## src/rtl/cpu_ctrl_pkg.sv

```systemverilog
// Shared control-unit definitions: sequencer state encoding, the opcodes handled by
// the IO sequencer, the decoded-opcode flags and the registered strobe bundle.
// Reused by the full control unit, so keep encodings stable.
package cpu_ctrl_pkg;

    typedef enum logic [2:0] {
        StRst  = 3'd0,
        StT0   = 3'd1,
        StT1   = 3'd2,
        StT2   = 3'd3,
        StT3   = 3'd4,
        StHalt = 3'd5
    } ctrl_state_e;

    localparam logic [4:0] OpIn   = 5'b10101;
    localparam logic [4:0] OpOut  = 5'b10110;
    localparam logic [4:0] OpMfhi = 5'b10111;
    localparam logic [4:0] OpMflo = 5'b11000;
    localparam logic [4:0] OpNop  = 5'b11001;
    localparam logic [4:0] OpHalt = 5'b11010;

    typedef struct packed {
        logic is_in;
        logic is_out;
        logic is_mfhi;
        logic is_mflo;
        logic is_nop;
        logic is_halt;
        logic is_illegal;
    } op_dec_t;

    typedef struct packed {
        logic pc_out;
        logic mar_enable;
        logic inc_pc;
        logic zlow_in;
        logic zlow_out;
        logic pc_enable;
        logic mdr_read;
        logic mdr_enable;
        logic mdr_out;
        logic ir_enable;
        logic gra;
        logic r_in;
        logic r_out;
        logic inport_out;
        logic outport_enable;
        logic hi_out;
        logic lo_out;
        logic run;
    } ctrl_out_t;

endpackage

```

## src/rtl/io_op_decode.sv

```systemverilog
// Combinational opcode classifier for the IO sequencer.
//   op_i  : 5-bit opcode field IR[31:27]
//   dec_o : one flag per supported opcode, plus is_illegal for anything else
module io_op_decode
    import cpu_ctrl_pkg::*;
(
    input  logic [4:0] op_i,
    output op_dec_t    dec_o
);

    always_comb begin
        dec_o = '0;
        case (op_i)
            OpIn:    dec_o.is_in      = 1'b1;
            OpOut:   dec_o.is_out     = 1'b1;
            OpMfhi:  dec_o.is_mfhi    = 1'b1;
            OpMflo:  dec_o.is_mflo    = 1'b1;
            OpNop:   dec_o.is_nop     = 1'b1;
            OpHalt:  dec_o.is_halt    = 1'b1;
            default: dec_o.is_illegal = 1'b1;
        endcase
    end

endmodule

```

## src/rtl/io_sequencer.sv

```systemverilog
// Fetch/execute sequencer for the IO-class instructions (in, out, mfhi, mflo, nop, halt).
//   Clock, Clear      : system clock, asynchronous active-high reset
//   IR_op             : opcode IR[31:27], sampled on entry to T3
//   MemReady          : memory read data valid, releases the T1 wait
//   Stop              : halt request, honoured only when leaving T3
//   T0..T3 strobes    : datapath control, all registered
//   Run               : 1 while fetching/executing
//   Illegal           : sticky unsupported-opcode flag
// Outputs are decoded from the *next* state and registered with it, so they line up with
// the state they describe while having no combinational path from any input.
module io_sequencer
    import cpu_ctrl_pkg::*;
(
    input  logic       Clock,
    input  logic       Clear,
    input  logic [4:0] IR_op,
    input  logic       MemReady,
    input  logic       Stop,
    output logic       PCout,
    output logic       MAR_enable,
    output logic       IncPC,
    output logic       ZLowIn,
    output logic       ZLowout,
    output logic       PC_enable,
    output logic       MDR_read,
    output logic       MDR_enable,
    output logic       MDRout,
    output logic       IR_enable,
    output logic       Gra,
    output logic       R_in,
    output logic       R_out,
    output logic       InPortout,
    output logic       OutPort_enable,
    output logic       HIout,
    output logic       LOout,
    output logic       Run,
    output logic       Illegal
);

    ctrl_state_e state_q, state_d;
    op_dec_t     dec_ir;
    op_dec_t     op_q, op_d;
    ctrl_out_t   out_q, out_d;
    logic        illegal_q, illegal_d;

    io_op_decode u_op_decode (
        .op_i  (IR_op),
        .dec_o (dec_ir)
    );

    always_comb begin
        state_d = state_q;
        op_d    = op_q;
        case (state_q)
            StRst:  state_d = StT0;
            StT0:   state_d = StT1;
            StT1:   if (MemReady) state_d = StT2;
            StT2: begin
                // IR is loaded at the end of T2, so IR_op is valid at this edge.
                state_d = StT3;
                op_d    = dec_ir;
            end
            StT3: begin
                if (op_q.is_halt || op_q.is_illegal || Stop) state_d = StHalt;
                else                                          state_d = StT0;
            end
            default: state_d = StHalt;
        endcase
        illegal_d = illegal_q || ((state_d == StT3) && op_d.is_illegal);
    end

    always_comb begin
        out_d = '0;
        case (state_d)
            StT0: begin
                out_d.run        = 1'b1;
                out_d.pc_out     = 1'b1;
                out_d.mar_enable = 1'b1;
                out_d.inc_pc     = 1'b1;
                out_d.zlow_in    = 1'b1;
            end
            StT1: begin
                out_d.run        = 1'b1;
                out_d.zlow_out   = 1'b1;
                out_d.pc_enable  = 1'b1;
                out_d.mdr_read   = 1'b1;
                out_d.mdr_enable = 1'b1;
            end
            StT2: begin
                out_d.run       = 1'b1;
                out_d.mdr_out   = 1'b1;
                out_d.ir_enable = 1'b1;
            end
            StT3: begin
                out_d.run            = 1'b1;
                // Every decoded opcode other than nop/halt/illegal touches the register file.
                out_d.gra            = !(op_d.is_nop || op_d.is_halt || op_d.is_illegal);
                out_d.r_in           = op_d.is_in || op_d.is_mfhi || op_d.is_mflo;
                out_d.r_out          = op_d.is_out;
                out_d.inport_out     = op_d.is_in;
                out_d.outport_enable = op_d.is_out;
                out_d.hi_out         = op_d.is_mfhi;
                out_d.lo_out         = op_d.is_mflo;
            end
            default: out_d = '0;
        endcase
    end

    always_ff @(posedge Clock or posedge Clear) begin
        if (Clear) begin
            state_q   <= StRst;
            op_q      <= '0;
            out_q     <= '0;
            illegal_q <= 1'b0;
        end else begin
            state_q   <= state_d;
            op_q      <= op_d;
            out_q     <= out_d;
            illegal_q <= illegal_d;
        end
    end

    assign PCout          = out_q.pc_out;
    assign MAR_enable     = out_q.mar_enable;
    assign IncPC          = out_q.inc_pc;
    assign ZLowIn         = out_q.zlow_in;
    assign ZLowout        = out_q.zlow_out;
    assign PC_enable      = out_q.pc_enable;
    assign MDR_read       = out_q.mdr_read;
    assign MDR_enable     = out_q.mdr_enable;
    assign MDRout         = out_q.mdr_out;
    assign IR_enable      = out_q.ir_enable;
    assign Gra            = out_q.gra;
    assign R_in           = out_q.r_in;
    assign R_out          = out_q.r_out;
    assign InPortout      = out_q.inport_out;
    assign OutPort_enable = out_q.outport_enable;
    assign HIout          = out_q.hi_out;
    assign LOout          = out_q.lo_out;
    assign Run            = out_q.run;
    assign Illegal        = illegal_q;

endmodule

```

## config.mk

```make
export PLATFORM = asap7
export DESIGN_NAME = io_sequencer
export DESIGN_NICKNAME = d
export VERILOG_FILES = /design/src/rtl/cpu_ctrl_pkg.sv /design/src/rtl/io_op_decode.sv /design/src/rtl/io_sequencer.sv
export SDC_FILE = /design/constraint.sdc
export NUM_CORES = 1
export LEC_CHECK = 0
export BUFFER_PORTS_ARGS = -buffer_cell BUFx2_ASAP7_75t_R
export CORE_MARGIN = 1
export CORE_UTILIZATION = 50
export CORNER = WC
export CTS_CLUSTER_SIZE = 8
export DETAILED_ROUTE_END_ITERATION = 8
export PLACE_DENSITY = 0.79
export SLEW_MARGIN = 10
export SYNTH_ARGS = -nofsm -noshare
export SYNTH_HDL_FRONTEND = slang
export SYNTH_SLANG_ARGS = --single-unit
```

## constraint.sdc

```tcl
# times in ps, capacitances in fF
create_clock -name Clock -period 370 [get_ports Clock]
set_clock_uncertainty 20 [all_clocks]
set_input_delay 18.5 -clock Clock [delete_from_list [all_inputs] [get_ports Clock]]
set_output_delay 18.5 -clock Clock [all_outputs]
set_load 5 [all_outputs]
```

## asap7_excerpts/config.mk

```make
# Some lines of asap7/config.mk
# A value set with ?= is a default, which the design's own settings replace.
export DONT_USE_CELLS          = *x1p*_ASAP7* *xp*_ASAP7*
export DONT_USE_CELLS          += SDF* ICG*
export IO_PLACER_H             ?= M4
export IO_PLACER_V             ?= M5
export MIN_ROUTING_LAYER       ?= M2
export MIN_CLK_ROUTING_LAYER   ?= M4
export MAX_ROUTING_LAYER       ?= M7
```

## asap7_excerpts/tech.lef

```lef
# Some lines of asap7/lef/asap7_tech_1x_201209.lef
LAYER M2
  TYPE ROUTING ;
  DIRECTION HORIZONTAL ;
  WIDTH 0.018 ;
  PITCH 0.045 0.036 ;
END M2
LAYER M3
  TYPE ROUTING ;
  DIRECTION VERTICAL ;
  PITCH 0.036 ;
  WIDTH 0.018 ;
END M3
LAYER M4
  TYPE ROUTING ;
  DIRECTION HORIZONTAL ;
  PITCH 0.048 ;
  WIDTH 0.024 ;
END M4
LAYER M5
  TYPE ROUTING ;
  DIRECTION VERTICAL ;
  PITCH 0.048 ;
  WIDTH 0.024 ;
END M5
LAYER M6
  TYPE ROUTING ;
  DIRECTION HORIZONTAL ;
  PITCH 0.064 ;
  WIDTH 0.032 ;
END M6
LAYER M7
  TYPE ROUTING ;
  DIRECTION VERTICAL ;
  PITCH 0.064 ;
  WIDTH 0.032 ;
  TYPE ROUTING ;
  DIRECTION VERTICAL ;
END M7
# Some lines of asap7/lef/asap7sc7p5t_28_R_1x_220121a.lef
SITE asap7sc7p5t
  CLASS CORE ;
  SIZE 0.054 BY 0.270 ;
END asap7sc7p5t
```

## asap7_excerpts/setRC.tcl

```tcl
# Some lines of asap7/setRC.tcl
# Resistance in kohm and capacitance in fF, per um of wire. Final timing uses extracted values instead.
set_layer_rc -layer M2 -resistance 4.62311E-02 -capacitance 1.84542E-01
set_layer_rc -layer M3 -resistance 3.63251E-02 -capacitance 1.53955E-01
set_layer_rc -layer M4 -resistance 2.03083E-02 -capacitance 1.89434E-01
set_layer_rc -layer M5 -resistance 1.93005E-02 -capacitance 1.71593E-01
set_layer_rc -layer M6 -resistance 1.18619E-02 -capacitance 1.76146E-01
set_layer_rc -layer M7 -resistance 1.25311E-02 -capacitance 1.47030E-01
set_wire_rc -signal -resistance 3.23151E-02 -capacitance 1.73323E-01
set_wire_rc -clock -resistance 5.13971E-02 -capacitance 1.44549E-01
```

## asap7_excerpts/cells.lib

```liberty
/* Parts of the Liberty data used for synthesis and timing (excerpt, values as in the source). It
   holds, for a selection of cell families, the type with the most total area after synthesis of the
   first run. Some cells of the worst setup path after synthesis of the first run are included.
   Delay tables are given for some arcs of that path. Where several tables fit an arc's edges, the
   slowest sets its delay; tables that set no delay on this path are left out. The other tables are
   samples, cut to their first index points. All files have the units and conditions of the first.
   Other cells, attributes and tables are omitted. */
/* asap7/lib/NLDM/asap7sc7p5t_AO_RVT_SS_nldm_211120.lib.gz */
library (asap7sc7p5t_AO_RVT_SS_nldm_211120) {
  delay_model : table_lookup;
  capacitive_load_unit (1,ff);
  leakage_power_unit : "1pW";
  time_unit : "1ps";
  voltage_unit : "1V";
  nom_temperature : 100;
  nom_voltage : 0.63;
  operating_conditions (PVT_0P63V_100C) {
    process : 1;
    temperature : 100;
    voltage : 0.63;
  }
  lu_table_template (delay_template_7x7_x1) {
    variable_1 : input_net_transition;
    variable_2 : total_output_net_capacitance;
  }
  cell (AO21x1_ASAP7_75t_R) {
    area : 0.08748;
    pin (Y) {
      direction : output;
      function : "(A1 * A2) + (B)";
      timing () {
        related_pin : "B";
        timing_sense : positive_unate;
        timing_type : combinational;
        when : "(!A1 * A2)";
        cell_rise (delay_template_7x7_x1) {
          index_1 ("5, 10, 20, 40, 80, 160, 320");
          index_2 ("0.72, 1.44, 2.88, 5.76, 11.52, 23.04, 46.08");
          values ( \
            "19.6543, 24.6058, 34.0038, 52.509, 89.3497, 162.938, 310.063", \
            "21.4816, 26.4092, 35.837, 54.3619, 91.2158, 164.803, 311.894", \
            "25.0036, 29.9268, 39.3891, 57.9067, 94.7838, 168.369, 315.478", \
            "30.6768, 35.6699, 45.143, 63.7159, 100.612, 174.238, 321.329", \
            "38.6171, 43.681, 53.1996, 71.8767, 108.809, 182.415, 329.525", \
            "49.503, 54.7643, 64.3441, 82.9674, 120.145, 193.583, 340.705", \
            "64.017, 69.8778, 79.7196, 98.3889, 135.352, 209.259, 356.42" \
          );
        }
      }
    }
    pin (A1) {
      direction : input;
      capacitance : 0.514506;
      rise_capacitance : 0.514506;
      fall_capacitance : 0.50706;
    }
    pin (A2) {
      direction : input;
      capacitance : 0.528252;
      rise_capacitance : 0.528014;
      fall_capacitance : 0.528252;
    }
    pin (B) {
      direction : input;
      capacitance : 0.529141;
      rise_capacitance : 0.525341;
      fall_capacitance : 0.529141;
    }
  }
}
/* asap7/lib/NLDM/asap7sc7p5t_INVBUF_RVT_SS_nldm_220122.lib.gz */
library (asap7sc7p5t_INVBUF_RVT_SS_nldm_211120) {
  power_lut_template (power_template_7x7_x1) {
    variable_1 : input_transition_time;
    variable_2 : total_output_net_capacitance;
  }
  cell (BUFx2_ASAP7_75t_R) {
    area : 0.0729;
    leakage_power () {
      value : 1885.9;
    }
    pin (Y) {
      direction : output;
      function : "A";
    }
    pin (A) {
      direction : input;
      capacitance : 0.5065;
      rise_capacitance : 0.5065;
      fall_capacitance : 0.506375;
    }
  }
  cell (INVx1_ASAP7_75t_R) {
    area : 0.04374;
    leakage_power () {
      value : 707.158;
    }
    pin (Y) {
      direction : output;
      function : "!A";
      internal_power () {
        related_pin : "A";
        rise_power (power_template_7x7_x1) {
          index_1 ("5, 10, 20");
          index_2 ("0.72, 1.44, 2.88");
          values ( \
            "0.0958784, 0.0973585, 0.0984107", \
            "0.0931376, 0.0952473, 0.0964876", \
            "0.0899971, 0.0914557, 0.09301" \
          );
        }
      }
    }
    pin (A) {
      direction : input;
      capacitance : 0.578766;
      rise_capacitance : 0.578766;
      fall_capacitance : 0.578112;
    }
  }
}
/* asap7/lib/NLDM/asap7sc7p5t_SEQ_RVT_SS_nldm_220123.lib */
library (asap7sc7p5t_SEQ_RVT_SS_nldm_220123) {
  lu_table_template (delay_template_7x7) {
    variable_1 : input_net_transition;
    variable_2 : total_output_net_capacitance;
  }
  power_lut_template (passive_power_template_7x1) {
    variable_1 : input_transition_time;
  }
  cell (DFFASRHQNx1_ASAP7_75t_R) {
    area : 0.37908;
    leakage_power () {
      value : 4004.39;
    }
    pin (QN) {
      direction : output;
      function : "IQN";
      timing () {
        related_pin : "CLK";
        timing_sense : non_unate;
        timing_type : rising_edge;
        cell_fall (delay_template_7x7) {
          index_1 ("5, 10, 20, 40, 80, 160, 320");
          index_2 ("0.72, 1.44, 2.88, 5.76, 11.52, 23.04, 46.08");
          values ( \
            "80.3453, 89.6984, 103.894, 124.444, 157.11, 215.258, 327.35", \
            "82.1774, 91.5516, 105.75, 126.286, 158.988, 217.08, 329.112", \
            "85.879, 95.2297, 109.433, 129.978, 162.66, 220.817, 332.963", \
            "92.7843, 102.134, 116.347, 136.878, 169.595, 227.733, 339.94", \
            "103.8, 113.186, 127.4, 147.952, 180.674, 238.76, 350.848", \
            "119.48, 128.851, 143.06, 163.615, 196.357, 254.443, 366.515", \
            "141.763, 151.05, 165.217, 185.76, 218.484, 276.574, 388.898" \
          );
        }
      }
    }
    pin (CLK) {
      direction : input;
      capacitance : 0.433982;
      rise_capacitance : 0.433982;
      fall_capacitance : 0.433396;
      internal_power () {
        when : "(!D * !RESETN * !SETN * !QN)";
        rise_power (passive_power_template_7x1) {
          index_1 ("5, 10");
          values ( \
            "0.212268, 0.210696" \
          );
        }
      }
    }
    pin (D) {
      direction : input;
      capacitance : 0.527811;
      rise_capacitance : 0.527811;
      fall_capacitance : 0.521693;
    }
    pin (RESETN) {
      direction : input;
      capacitance : 0.704025;
      rise_capacitance : 0.704025;
      fall_capacitance : 0.701066;
    }
    pin (SETN) {
      direction : input;
      capacitance : 1.02641;
      rise_capacitance : 1.02641;
      fall_capacitance : 1.0259;
    }
    ff (IQN,IQNN) {
      clear : "!SETN";
      clocked_on : "CLK";
      next_state : "!D";
      preset : "!RESETN";
    }
  }
}
/* asap7/lib/NLDM/asap7sc7p5t_SIMPLE_RVT_SS_nldm_211120.lib.gz */
library (asap7sc7p5t_SIMPLE_RVT_SS_nldm_211120) {
  lu_table_template (delay_template_7x7_x1) {
    variable_1 : input_net_transition;
    variable_2 : total_output_net_capacitance;
  }
  cell (AND3x4_ASAP7_75t_R) {
    area : 0.20412;
    pin (Y) {
      direction : output;
      function : "(A * B * C)";
      timing () {
        related_pin : "A";
        timing_sense : positive_unate;
        timing_type : combinational;
        cell_rise (delay_template_7x7_x1) {
          index_1 ("5, 10, 20, 40, 80, 160, 320");
          index_2 ("2.88, 5.76, 11.52, 23.04, 46.08, 92.16, 184.32");
          values ( \
            "36.4995, 43.0577, 54.061, 73.6889, 111.198, 185.436, 333.536", \
            "37.8212, 44.3988, 55.4637, 75.0164, 112.531, 186.768, 335.036", \
            "40.7052, 47.2718, 58.257, 77.8982, 115.414, 189.665, 337.769", \
            "46.9814, 53.5796, 64.6785, 84.1528, 121.75, 195.992, 344.094", \
            "57.0267, 63.645, 74.8186, 94.5297, 132.172, 206.408, 354.513", \
            "70.5323, 77.2831, 88.5076, 108.373, 146.299, 220.608, 368.691", \
            "88.0624, 95.445, 106.935, 126.903, 164.638, 239.331, 387.71" \
          );
        }
      }
    }
    pin (A) {
      direction : input;
      capacitance : 0.929651;
      rise_capacitance : 0.929185;
      fall_capacitance : 0.929651;
    }
    pin (B) {
      direction : input;
      capacitance : 0.88764;
      rise_capacitance : 0.88764;
      fall_capacitance : 0.854746;
    }
    pin (C) {
      direction : input;
      capacitance : 0.919501;
      rise_capacitance : 0.919501;
      fall_capacitance : 0.884543;
    }
  }
  cell (AND4x2_ASAP7_75t_R) {
    area : 0.11664;
    leakage_power () {
      value : 2312.82;
    }
    pin (Y) {
      direction : output;
      function : "(A * B * C * D)";
    }
    pin (A) {
      direction : input;
      capacitance : 0.551918;
      rise_capacitance : 0.551509;
      fall_capacitance : 0.551918;
    }
    pin (B) {
      direction : input;
      capacitance : 0.510145;
      rise_capacitance : 0.510145;
      fall_capacitance : 0.500609;
    }
    pin (C) {
      direction : input;
      capacitance : 0.506516;
      rise_capacitance : 0.506516;
      fall_capacitance : 0.496073;
    }
    pin (D) {
      direction : input;
      capacitance : 0.524189;
      rise_capacitance : 0.524189;
      fall_capacitance : 0.512559;
    }
  }
}
```

# --- Cells and area after synthesis of the first run, for the excerpt's cell types ---
synth_cell_usage:
  columns: ["cell", "count", "area_um2"]
  rows:
  - ["DFFASRHQNx1", 16, 6.065]
  - ["INVx1", 20, 0.875]
  - ["BUFx2", 8, 0.583]
  - ["AND4x2", 4, 0.467]
  - ["AO21x1", 5, 0.437]
  - ["AND3x4", 1, 0.204]
  - ["other types (14)", 26, 2.683]
  - ["total", 80, 11.314]

# --- Cell delays on the worst setup path before layout of the first run ---
# Ideal clock, no wire load.
synth_launch:
  kind: "reg-to-reg"
  launch_clk_at_ps: 0.0
synth_path_arcs:
  columns: ["cell", "arc", "edges", "in_slew_ps", "fanout", "load_fF", "cell_delay_ps"]
  rows:
  - ["DFFASRHQNx1", "CLK to QN", "rise to fall", 0.0, 6, 4.00, 110.0]
  - ["INVx2", "A to Y", "fall to rise", 70.6, 2, 1.44, 23.8]
  - ["AND3x4", "A to Y", "rise to rise", 28.9, 4, 2.05, 41.6]
  - ["AND4x2", "C to Y", "rise to rise", 20.1, 1, 1.12, 53.2]
  - ["BUFx6f", "A to Y", "rise to rise", 24.0, 2, 1.05, 25.0]
  - ["AO21x1", "B to Y", "rise to rise", 9.4, 1, 0.53, 19.9]
synth_path_end:
  arrival_ps: 273.6
  required_time_ps: 315.4
  slack_ps: 41.8

==> results of run 1 <==
power breakdown:
part	switching, mW	internal [mW]
sequential	0.00779	0.0457
combinational	0.0435	0.0299
clock	0.0117	0.0136
total	0.0630	0.0892
through the flow:
step | total power [mW] | hold slack (ps) | worst slack [ps] | area (um2) | std cells
2_1_floorplan | 0.103 | -0.880 | 41.8 | 12.0 | 95
3_3_place_gp | 0.126 | 36.3 | 37.6 | 14.0 | 145
3_5_place_dp | 0.127 | 36.5 | 32.2 | 14.0 | 145
4_1_cts | 0.153 | 0.952 | 26.5 | 15.4 | 163
5_1_grt | 0.158 | 0.818 | 14.2 | 15.4 | 163
6_report | 0.152 | 3.61 | 24.3 | 15.4 | 163
layout make-up:
| cell class | count | share of cell area (%) |
|---|---|---|
| Sequential cell | 16 | 39.4 |
| Multi-Input combinational cell | 30 | 21.1 |
| Timing Repair Buffer | 41 | 19.4 |
| Inverter | 22 | 6.45 |
| Tap cell | 34 | 6.45 |
| Tie cell | 16 | 4.55 |
| Clock buffer | 4 | 2.56 |
cell usage in the layout, fill, tap and decap left out, drive strengths merged:
cell and n:
OA21 3, OR2 1, AO21 5, BUF 45
TIEHI 16, AOI211 1, AND3 6, OA211 2
AND4 4, OAI21 1, XOR2 2, DFFASRHQN 16
AND2 2, NAND2 2, OR3 1, INV 22
worst reg2reg max path, stage delays in order (launching register included):
cell and delay (ps):
DFFASRHQNx1 127, INVx2 25, AND3x4 44, AND4x2 62, AND3x1 40
repair_timing:
item / CTS / global route
endpoints found under the hold margin: 28 / 0
setup buffers: 0 / 0
gates resized for setup: 0 / 0
hold buffers: 14 / 0
worst max path at each step:
stage                                end  slack [ps]  cells after the start
after floorplan                     R_in          42                      5
after global placement    OutPort_enable          38                      4
after detailed placement       InPortout          32                      4
after CTS                      InPortout          26                      4
after global routing           InPortout          14                      4
final                          InPortout          24                      4
cell families (layout without fill, tap and decap cells):
group / after synthesis / in the layout / share of synthesized area [%]
buffers and inverters: 33 / 67 / 17.3
DFF: 16 / 16 / 53.6
and+or+nand+nor: 16 / 16 / 14.7
AOI/OAI and AO/OA: 12 / 12 / 11.2
xor gates and xnor gates: 2 / 2 / 2.84
other: 1 / 16 / 0.387
routing by layer:
| layer | wire [um] | up-vias | GRT usage, % |
|---|---|---|---|
| M4 | 16 | 21 | 2.12 |
| M3 | 95 | 47 | 11.4 |
| M7 | 0 | - | 0 |
| M5 | 14 | 0 | 3.84 |
| M6 | 0 | 0 | 0 |
| M2 | 54 | 393 | 10.2 |
| M1 | - | 317 | - |
==> results_dict.tcl, run 1 <==
set metrics [dict create \
    regArea_um2 6.07 \
    die_w_um 6.76 \
    peakVddDrop_v 0.00471 \
    path_clk_slew_ps 41 \
    antenna_cells 0 \
    routabilityCongestion 0.484 \
    path_cells "INVx2, AND3x4, AND4x2, AND3x1" \
    synthCells 80 \
    drc 0 \
    final_core_util_pct 71.3 \
    rrSetupSlack_ps 24 \
    timing.critical_path.slowest_cell_delay_ps 127 \
    cp_max_fo 6 \
    hold_path.class "in2async" \
    hold_viol 0 \
    antenna_left 0 \
    cp-end-kind "flip-flop" \
    ctsHtreeMaxLevel 1 \
    async_reset_ff_share_pct 100 \
    rsz0062_at_grt "no" \
    outcome "completed" \
    drtIter0Drc 2 \
    grt_first_pass_wirelength_um 310 \
    clock_sinks 16 \
    maxSlewHeadroom_pct 37.3 \
    yosysMostFrequentCell "INVx1" \
    drt-total-wl_um 182 \
    r2r_cells 4 \
    largest_register_ffs 3 \
    initial_utilization_pct 52.5 \
    cp_slowest_cell "DFFASRHQNx1" \
    biggestRegsByFlops "state_q (3), op_q (2)" \
    synth_top_cell_area_share_pct 53.6 \
    synth_seq_cells 16 \
    multi_input_area_um2 3.25 \
    ys_seq_area_share_pct 53.6 \
    worstSetupPathType "reg2reg" \
    synth.avg_cell_area_um2 0.141 \
    setup.worst_path.start "state_q[0]" \
    maxCapViolations 0 \
    fill_cells 106 \
    r2r-end "InPortout" \
    synth.area.top_cells "DFFASRHQNx1, INVx1, BUFx2, AND4x2, AND3x1" \
    grt_max_degree 17 \
    syn2layout_area_growth_pct 36.0 \
    period_needed_ps 346 \
    cts_root_buffer "BUFx2" \
    cts_buffers 3 \
    syn_area_um2 11.3 \
    routedWlPerCell_um 1.12 \
    rows 17 \
    vias_per_cell 4.77 \
    cts_tree "done" \
    slew_viol_final 0 \
    dpl.hpwl_um 148 \
    synth_ff_type "DFFASRHQNx1" \
    setup_viol 0 \
    nets 139 \
    period_share_pct 93.4 \
    critical_path_arrival_ps 362 \
    worst_pin_slew_ps 201 \
    grt_pass1_vias 792 \
    max_flop_register "state_q" \
    max_freq_mhz 2890 \
    worstSetupStartpointType "flip-flop" \
    critPathTopFamily "simple AND/OR/NAND/NOR gates" \
    cp_num_buf_inv 1 \
    total_leakage_power_nw 156 \
    finalSetupTns_ps 0 \
    first_pass_iters 3 \
    synth_top_cell_by_area "DFFASRHQNx1" \
    cp.required_ps 386 \
    reg2reg_from "state_q[0]" \
    overflow 0 \
    vias 778 \
    drive_above_1_share_pct 48.1 \
    powerDensity_mw_per_mm2 9900 \
    grt_util_all_layers_pct 5.60 \
    clk_path_buf_depth 2 \
    portBuffers 27 \
    clk_latency_ps 63 \
    die_y_um 6.76 \
    synth_commonest_cells "INVx1, DFFASRHQNx1, BUFx2" \
    io_pins 28 \
    core_area_um2 21.6 \
    yosysUniqueCellTypes 20 \
    yosysWarnings 1 \
    die_area_um2 45.6 \
]
(Power assumes the default switching activity.)
==> inputs of run 2 (changes only) <==
- ABC_AREA: not set -> 1
- CORE_UTILIZATION: 50 -> 52
==> results_dict.tcl, run 2 <==
set metrics [dict create \
    drt-total-wl_um 208 \
    grt_util_all_layers_pct 5.25 \
    dpl.hpwl_um 170 \
    synthAdderAreaFrac_pct 0 \
    maxSlewHeadroom_pct 25.0 \
    powerDensity_mw_per_mm2 3580 \
    synth_seq_cells 19 \
    hold_path.class "in2reg" \
    period_share_pct 95.4 \
    vias 925 \
    routabilityCongestion 0.463 \
    critical_path_arrival_ps 373 \
    antenna_cells 0 \
    cts_root_buffer "BUFx2" \
    cp_num_buf_inv 2 \
    synth_commonest_cells "INVx1, DFFASRHQNx1, NOR2x1" \
    clk_path_buf_depth 2 \
    slew_viol_final 0 \
    setup_viol 0 \
    yosys.area_share.xor_xnor_pct 0 \
    synthSimpleGateAreaFrac_pct 24.0 \
    die_w_um 7.24 \
    grt_pass1_vias 937 \
    io_pins 28 \
    synth.area.top_cells "DFFASRHQNx1, NOR2x1, INVx1, OAI21x1, BUFx2" \
    portBuffers 27 \
    clk_latency_ps 68 \
    synthCells 103 \
    period_needed_ps 353 \
    setup_ws_ps 17.0 \
    synth_compound_area_share_pct 12.0 \
    fill_cells 146 \
    synth.avg_cell_area_um2 0.139 \
    rsz0062_at_grt "no" \
    synth_top_cell_area_share_pct 50.5 \
    syn_area_um2 14.3 \
    timing.critical_path.slowest_cell_delay_ps 133 \
    cts_buffers 3 \
    instances_no_fill 198 \
    mostFrequentLayoutCell "BUFx2" \
    overflow 0 \
    cp_slowest_cell "DFFASRHQNx1" \
    hold_viol 0 \
    total_leakage_power_nw 206 \
    finalSetupTns_ps 0 \
    final_cell_mix "BUFx2, INVx1, DFFASRHQNx1, TIEHIx1, NOR2x1" \
    ctsHtreeMaxLevel 1 \
    antenna_left 0 \
    rows 19 \
    drc 0 \
    pre_cts_ws_ps 10.2 \
    async_reset_ff_share_pct 100 \
    syn2layout_area_growth_pct 33.7 \
    dp.cells 178 \
    worstSetupStartpointType "flip-flop" \
    cts_tree "done" \
    path_clk_slew_ps 53 \
    clock_sinks 19 \
    synth_top_cell_by_area "DFFASRHQNx1" \
    synth_ff_type "DFFASRHQNx1" \
    die_y_um 7.24 \
    vias_per_cell 4.67 \
    cp_max_fo 5 \
    drtIter0Drc 26 \
    worstSetupPathType "reg2reg" \
    core_area_um2 26.6 \
    yosysMostFrequentCell "INVx1" \
    final_core_util_pct 71.8 \
    largest_register_ffs 5 \
    biggestRegsByFlops "op_q (5), state_q (3)" \
    critPathTopFamily "flip-flops" \
    ys_seq_area_share_pct 50.5 \
    outcome "completed" \
    grt_max_degree 20 \
    path_cells "NOR2x2, NAND2x2, INVx2, BUFx2, AOI21x1, AOI21x1" \
    nets 170 \
    routedWlPerCell_um 1.05 \
    cp.required_ps 390 \
    grt_first_pass_wirelength_um 353 \
    initial_utilization_pct 53.7 \
    die_area_um2 52.4 \
    cp-end-kind "flip-flop" \
    cts_resized 0 \
    yosysWarnings 1 \
    peakVddDrop_v 0.00219 \
    yosysUniqueCellTypes 19 \
    max_flop_register "op_q" \
    first_pass_iters 3 \
    maxCapViolations 0 \
    max_freq_mhz 2830 \
    synth_comb_area_leader "simple AND/OR/NAND/NOR gates" \
    cp_common_cell "AOI21x1" \
    finalPower_mw 0.0684 \
    drive_above_1_share_pct 38.1 \
    worst_pin_slew_ps 240 \
]
run 2: where the power goes:
group | leakage (nW) | internal [mW] | total, mW | switching, mW
Combinational | 157 | 0.00276 | 0.00818 | 0.00526
Clock | 7.07 | 0.0154 | 0.0299 | 0.0145
Sequential | 41.9 | 0.0302 | 0.0303 | 0.0000300
run 2: stage by stage:
step                cell area (um2)  hold WS, ps
global placement               17.5         30.0
global route                   19.1         2.71
detailed placement             17.5         30.5
CTS                            18.7         4.31
finish                         19.1         4.58
floorplan                      15.1         1.19
run 2: final timing paths:
| path | from | end | slack [ps] | cells past startpoint |
|---|---|---|---|---|
| min in group asynchronous | Clear | op_q[4] | 9 | 3 |
| hold reg to reg | Illegal | Illegal | 60 | 1 |
| max in group asynchronous | Clear | MDR_enable | 267 | 3 |
| setup reg to reg | state_q[0] | R_in | 17 | 6 |
| hold / removal | IR_op[0] | OutPort_enable | 5 | 4 |
| setup / recovery | state_q[0] | R_in | 17 | 6 |
run 2: worst min-delay path: stages:
cell and delay (ps):
BUFx2 19, BUFx2 28, NOR2x1 27, AND3x1 29
run 2: cells by family (layout without fill, tap and decap cells):
| kind of cell | count (synthesis) | after routing |
|---|---|---|
| and+or+nand+nor | 34 | 35 |
| buffers and inverters | 34 | 72 |
| DFF | 19 | 19 |
| AOI/OAI and AO/OA | 15 | 15 |
| other | 1 | 19 |
run 2: area by class of cell:
class	count	area (um2)	share of cell area (%)
Clock buffer	4	0.423	2.22
Multi-Input combinational cell	50	5.22	27.3
Tap cell	38	1.11	5.81
Inverter	24	1.09	5.73
Tie cell	19	0.831	4.35
Timing Repair Buffer	44	3.21	16.8
Sequential cell	19	7.20	37.7
run 2: layer usage:
metal / GRT usage [%] / vias up / part of all wire (%) / wire length (um)
M6: 0 / 0 / 0 / 0
M5: 2.99 / 0 / 4.3 / 9
M4: 2.19 / 10 / 10 / 21
M3: 11.7 / 38 / 52 / 109
M7: 0 / - / 0 / 0
M2: 8.77 / 484 / 32 / 67
M1: - / 393 / - / -
run 2: timing repair:
| action | in CTS | in global routing |
|---|---|---|
| setup endpoints to repair | 0 | 5 |
| endpoints found under the hold margin | 32 | 0 |
| setup buffers | 0 | 4 |
| hold buffers | 11 | 0 |
==> inputs of run 3 (changes only) <==
==> constraint.sdc (replaced) <==
# times in ps, capacitances in fF
create_clock -name Clock -period 370 [get_ports Clock]
set_clock_uncertainty 20 [all_clocks]
set_input_delay 74 -clock Clock [delete_from_list [all_inputs] [get_ports Clock]]
set_output_delay 74 -clock Clock [all_outputs]
set_load 5 [all_outputs]
==> results_dict.tcl, run 3 (synthesized netlist as in run 2, its figures left out) <==
set metrics [dict create \
    biggestRegsByFlops "op_q (5), state_q (3)" \
    powerDensity_mw_per_mm2 3660 \
    p_comb_share_pct 10.5 \
    core_area_um2 26.6 \
    worstSetupPathType "reg2reg" \
    period_share_pct 94.6 \
    internal-power_mw 0.0475 \
    worstSetupStartpointType "flip-flop" \
    cts_tree "done" \
    switching_power_mw 0.0194 \
    cts_buffers 3 \
    p_seq_share_pct 45.2 \
    syn2layout_area_growth_pct 28.6 \
    max_flop_register "op_q" \
    finalSetupTns_ps 0 \
    drive_above_1_share_pct 34.0 \
    routedWlPerCell_um 1.08 \
    slew_viol_final 0 \
    vias_per_cell 4.73 \
    cp.required_ps 391 \
    p_sw_share_pct 28.9 \
    initial_utilization_pct 53.7 \
    drtIter0Drc 30 \
    io_pins 28 \
    antenna_cells 0 \
    grt_pass1_vias 888 \
    finalPower_mw 0.0671 \
    first_pass_iters 3 \
    m3WireLength_um 105 \
    rsz0062_at_grt "no" \
    vias 890 \
    drc 0 \
    setup_viol 0 \
    path_clk_slew_ps 52 \
    max_freq_mhz 2860 \
    drt-total-wl_um 203 \
    wl_m2_um 63 \
    hold_viol 0 \
    worst_pin_slew_ps 240 \
    maxCapViolations 0 \
    final_cell_mix "BUFx2, INVx1, DFFASRHQNx1, TIEHIx1, NOR2x1" \
    grt_util_all_layers_pct 5.12 \
    portBuffers 27 \
    ctsHtreeMaxLevel 1 \
    path_cells "NOR2x2, NAND2x2, INVx2, BUFx2, AOI21x1, AOI21x1" \
    routabilityCongestion 0.463 \
    hold_path.class "in2reg" \
    cp-end-kind "flip-flop" \
    timing.critical_path.slowest_cell_delay_ps 133 \
    largest_register_ffs 5 \
    cp_common_cell "AOI21x1" \
    period_needed_ps 350 \
    clk_latency_ps 67 \
    overflow 0 \
    mostFrequentLayoutCell "BUFx2" \
    cp_max_fo 5 \
    rows 19 \
    antenna_left 0 \
    critical_path_arrival_ps 371 \
    die_area_um2 52.4 \
    nets 160 \
    die_w_um 7.24 \
    cp_slowest_cell "DFFASRHQNx1" \
    outcome "completed" \
    pwr-share-clk_pct 44.3 \
    maxSlewHeadroom_pct 24.9 \
    clock_sinks 19 \
    cts_root_buffer "BUFx2" \
    total_leakage_power_nw 195 \
    grt_first_pass_wirelength_um 340 \
    cts_resized 0 \
    clk_path_buf_depth 2 \
    peakVddDrop_v 0.00218 \
    grt_max_degree 20 \
    dpl.hpwl_um 170 \
    wl_m4_um 24 \
    die_y_um 7.24 \
]
## run 3: final cells by class
type / count / area, um2
repair buffers: 34 / 2.48
multi-input cells: 50 / 5.22
flip-flops and latches: 19 / 7.20
clock buffers: 4 / 0.423
fillers: 151 / 8.24
inverters: 24 / 1.09
tie cells: 19 / 0.831
well taps: 38 / 1.11
## run 3: final timing paths
path / slack (ps) / from / cells after the start / to
max: 20 / state_q[0] / 6 / R_in
min: 18 / Stop / 3 / Run
max reg2reg: 20 / state_q[0] / 6 / R_in
min reg2reg: 61 / Illegal / 1 / Illegal
max in group asynchronous: 238 / Clear / 2 / MDR_enable
min in group asynchronous: 40 / Clear / 2 / op_q[4]
## run 3: power by group through the flow
stage | Clock, mW | Combinational (mW) | Sequential [mW]
4_1_cts | 0.0300 | 0.00693 | 0.0303
2_1_floorplan | 0 | 0.00517 | 0.0314
6_report | 0.0298 | 0.00704 | 0.0303
3_3_place_gp | 0 | 0.00680 | 0.0314
5_1_grt | 0.0319 | 0.00751 | 0.0303
3_5_place_dp | 0 | 0.00692 | 0.0314
## run 3: through the flow
step	util [%]	hold WS, ps	cells	worst slack, ps	cell area (um2)
after floorplan	-	56.7	121	17.5	15.1
after global placement	65.7	62.1	178	18.9	17.5
after detailed placement	65.7	61.6	178	10.2	17.5
after CTS	67.3	2.23	182	1.24	17.9
after global routing	69.0	14.1	188	7.07	18.4
final	69.0	18.4	188	19.9	18.4
## run 3: timing repair
item	CTS	global route
setup buffers	0	4
hold buffers	0	1
hold endpoints to repair	0	1
endpoints found under the setup margin	0	5
## run 3: worst max-delay path: cells and delay by family, from the launching register on
family / cells / cell delay [ps]
AO/OA/AOI/OAI: 2 / 39
buffers and inverters: 2 / 55
AND/OR/NAND/NOR: 2 / 74
flip-flops: 1 / 133
## run 3: per-layer routing
metal  GRT usage (%)  vias up  share of wire (%)
M4              2.03       10                 12
M1                 -      373                  -
M7                 0        -                  0
M6                 0        0                  0
M5              2.99        0                4.4
M3              11.4       44                 52
M2              8.69      463                 31
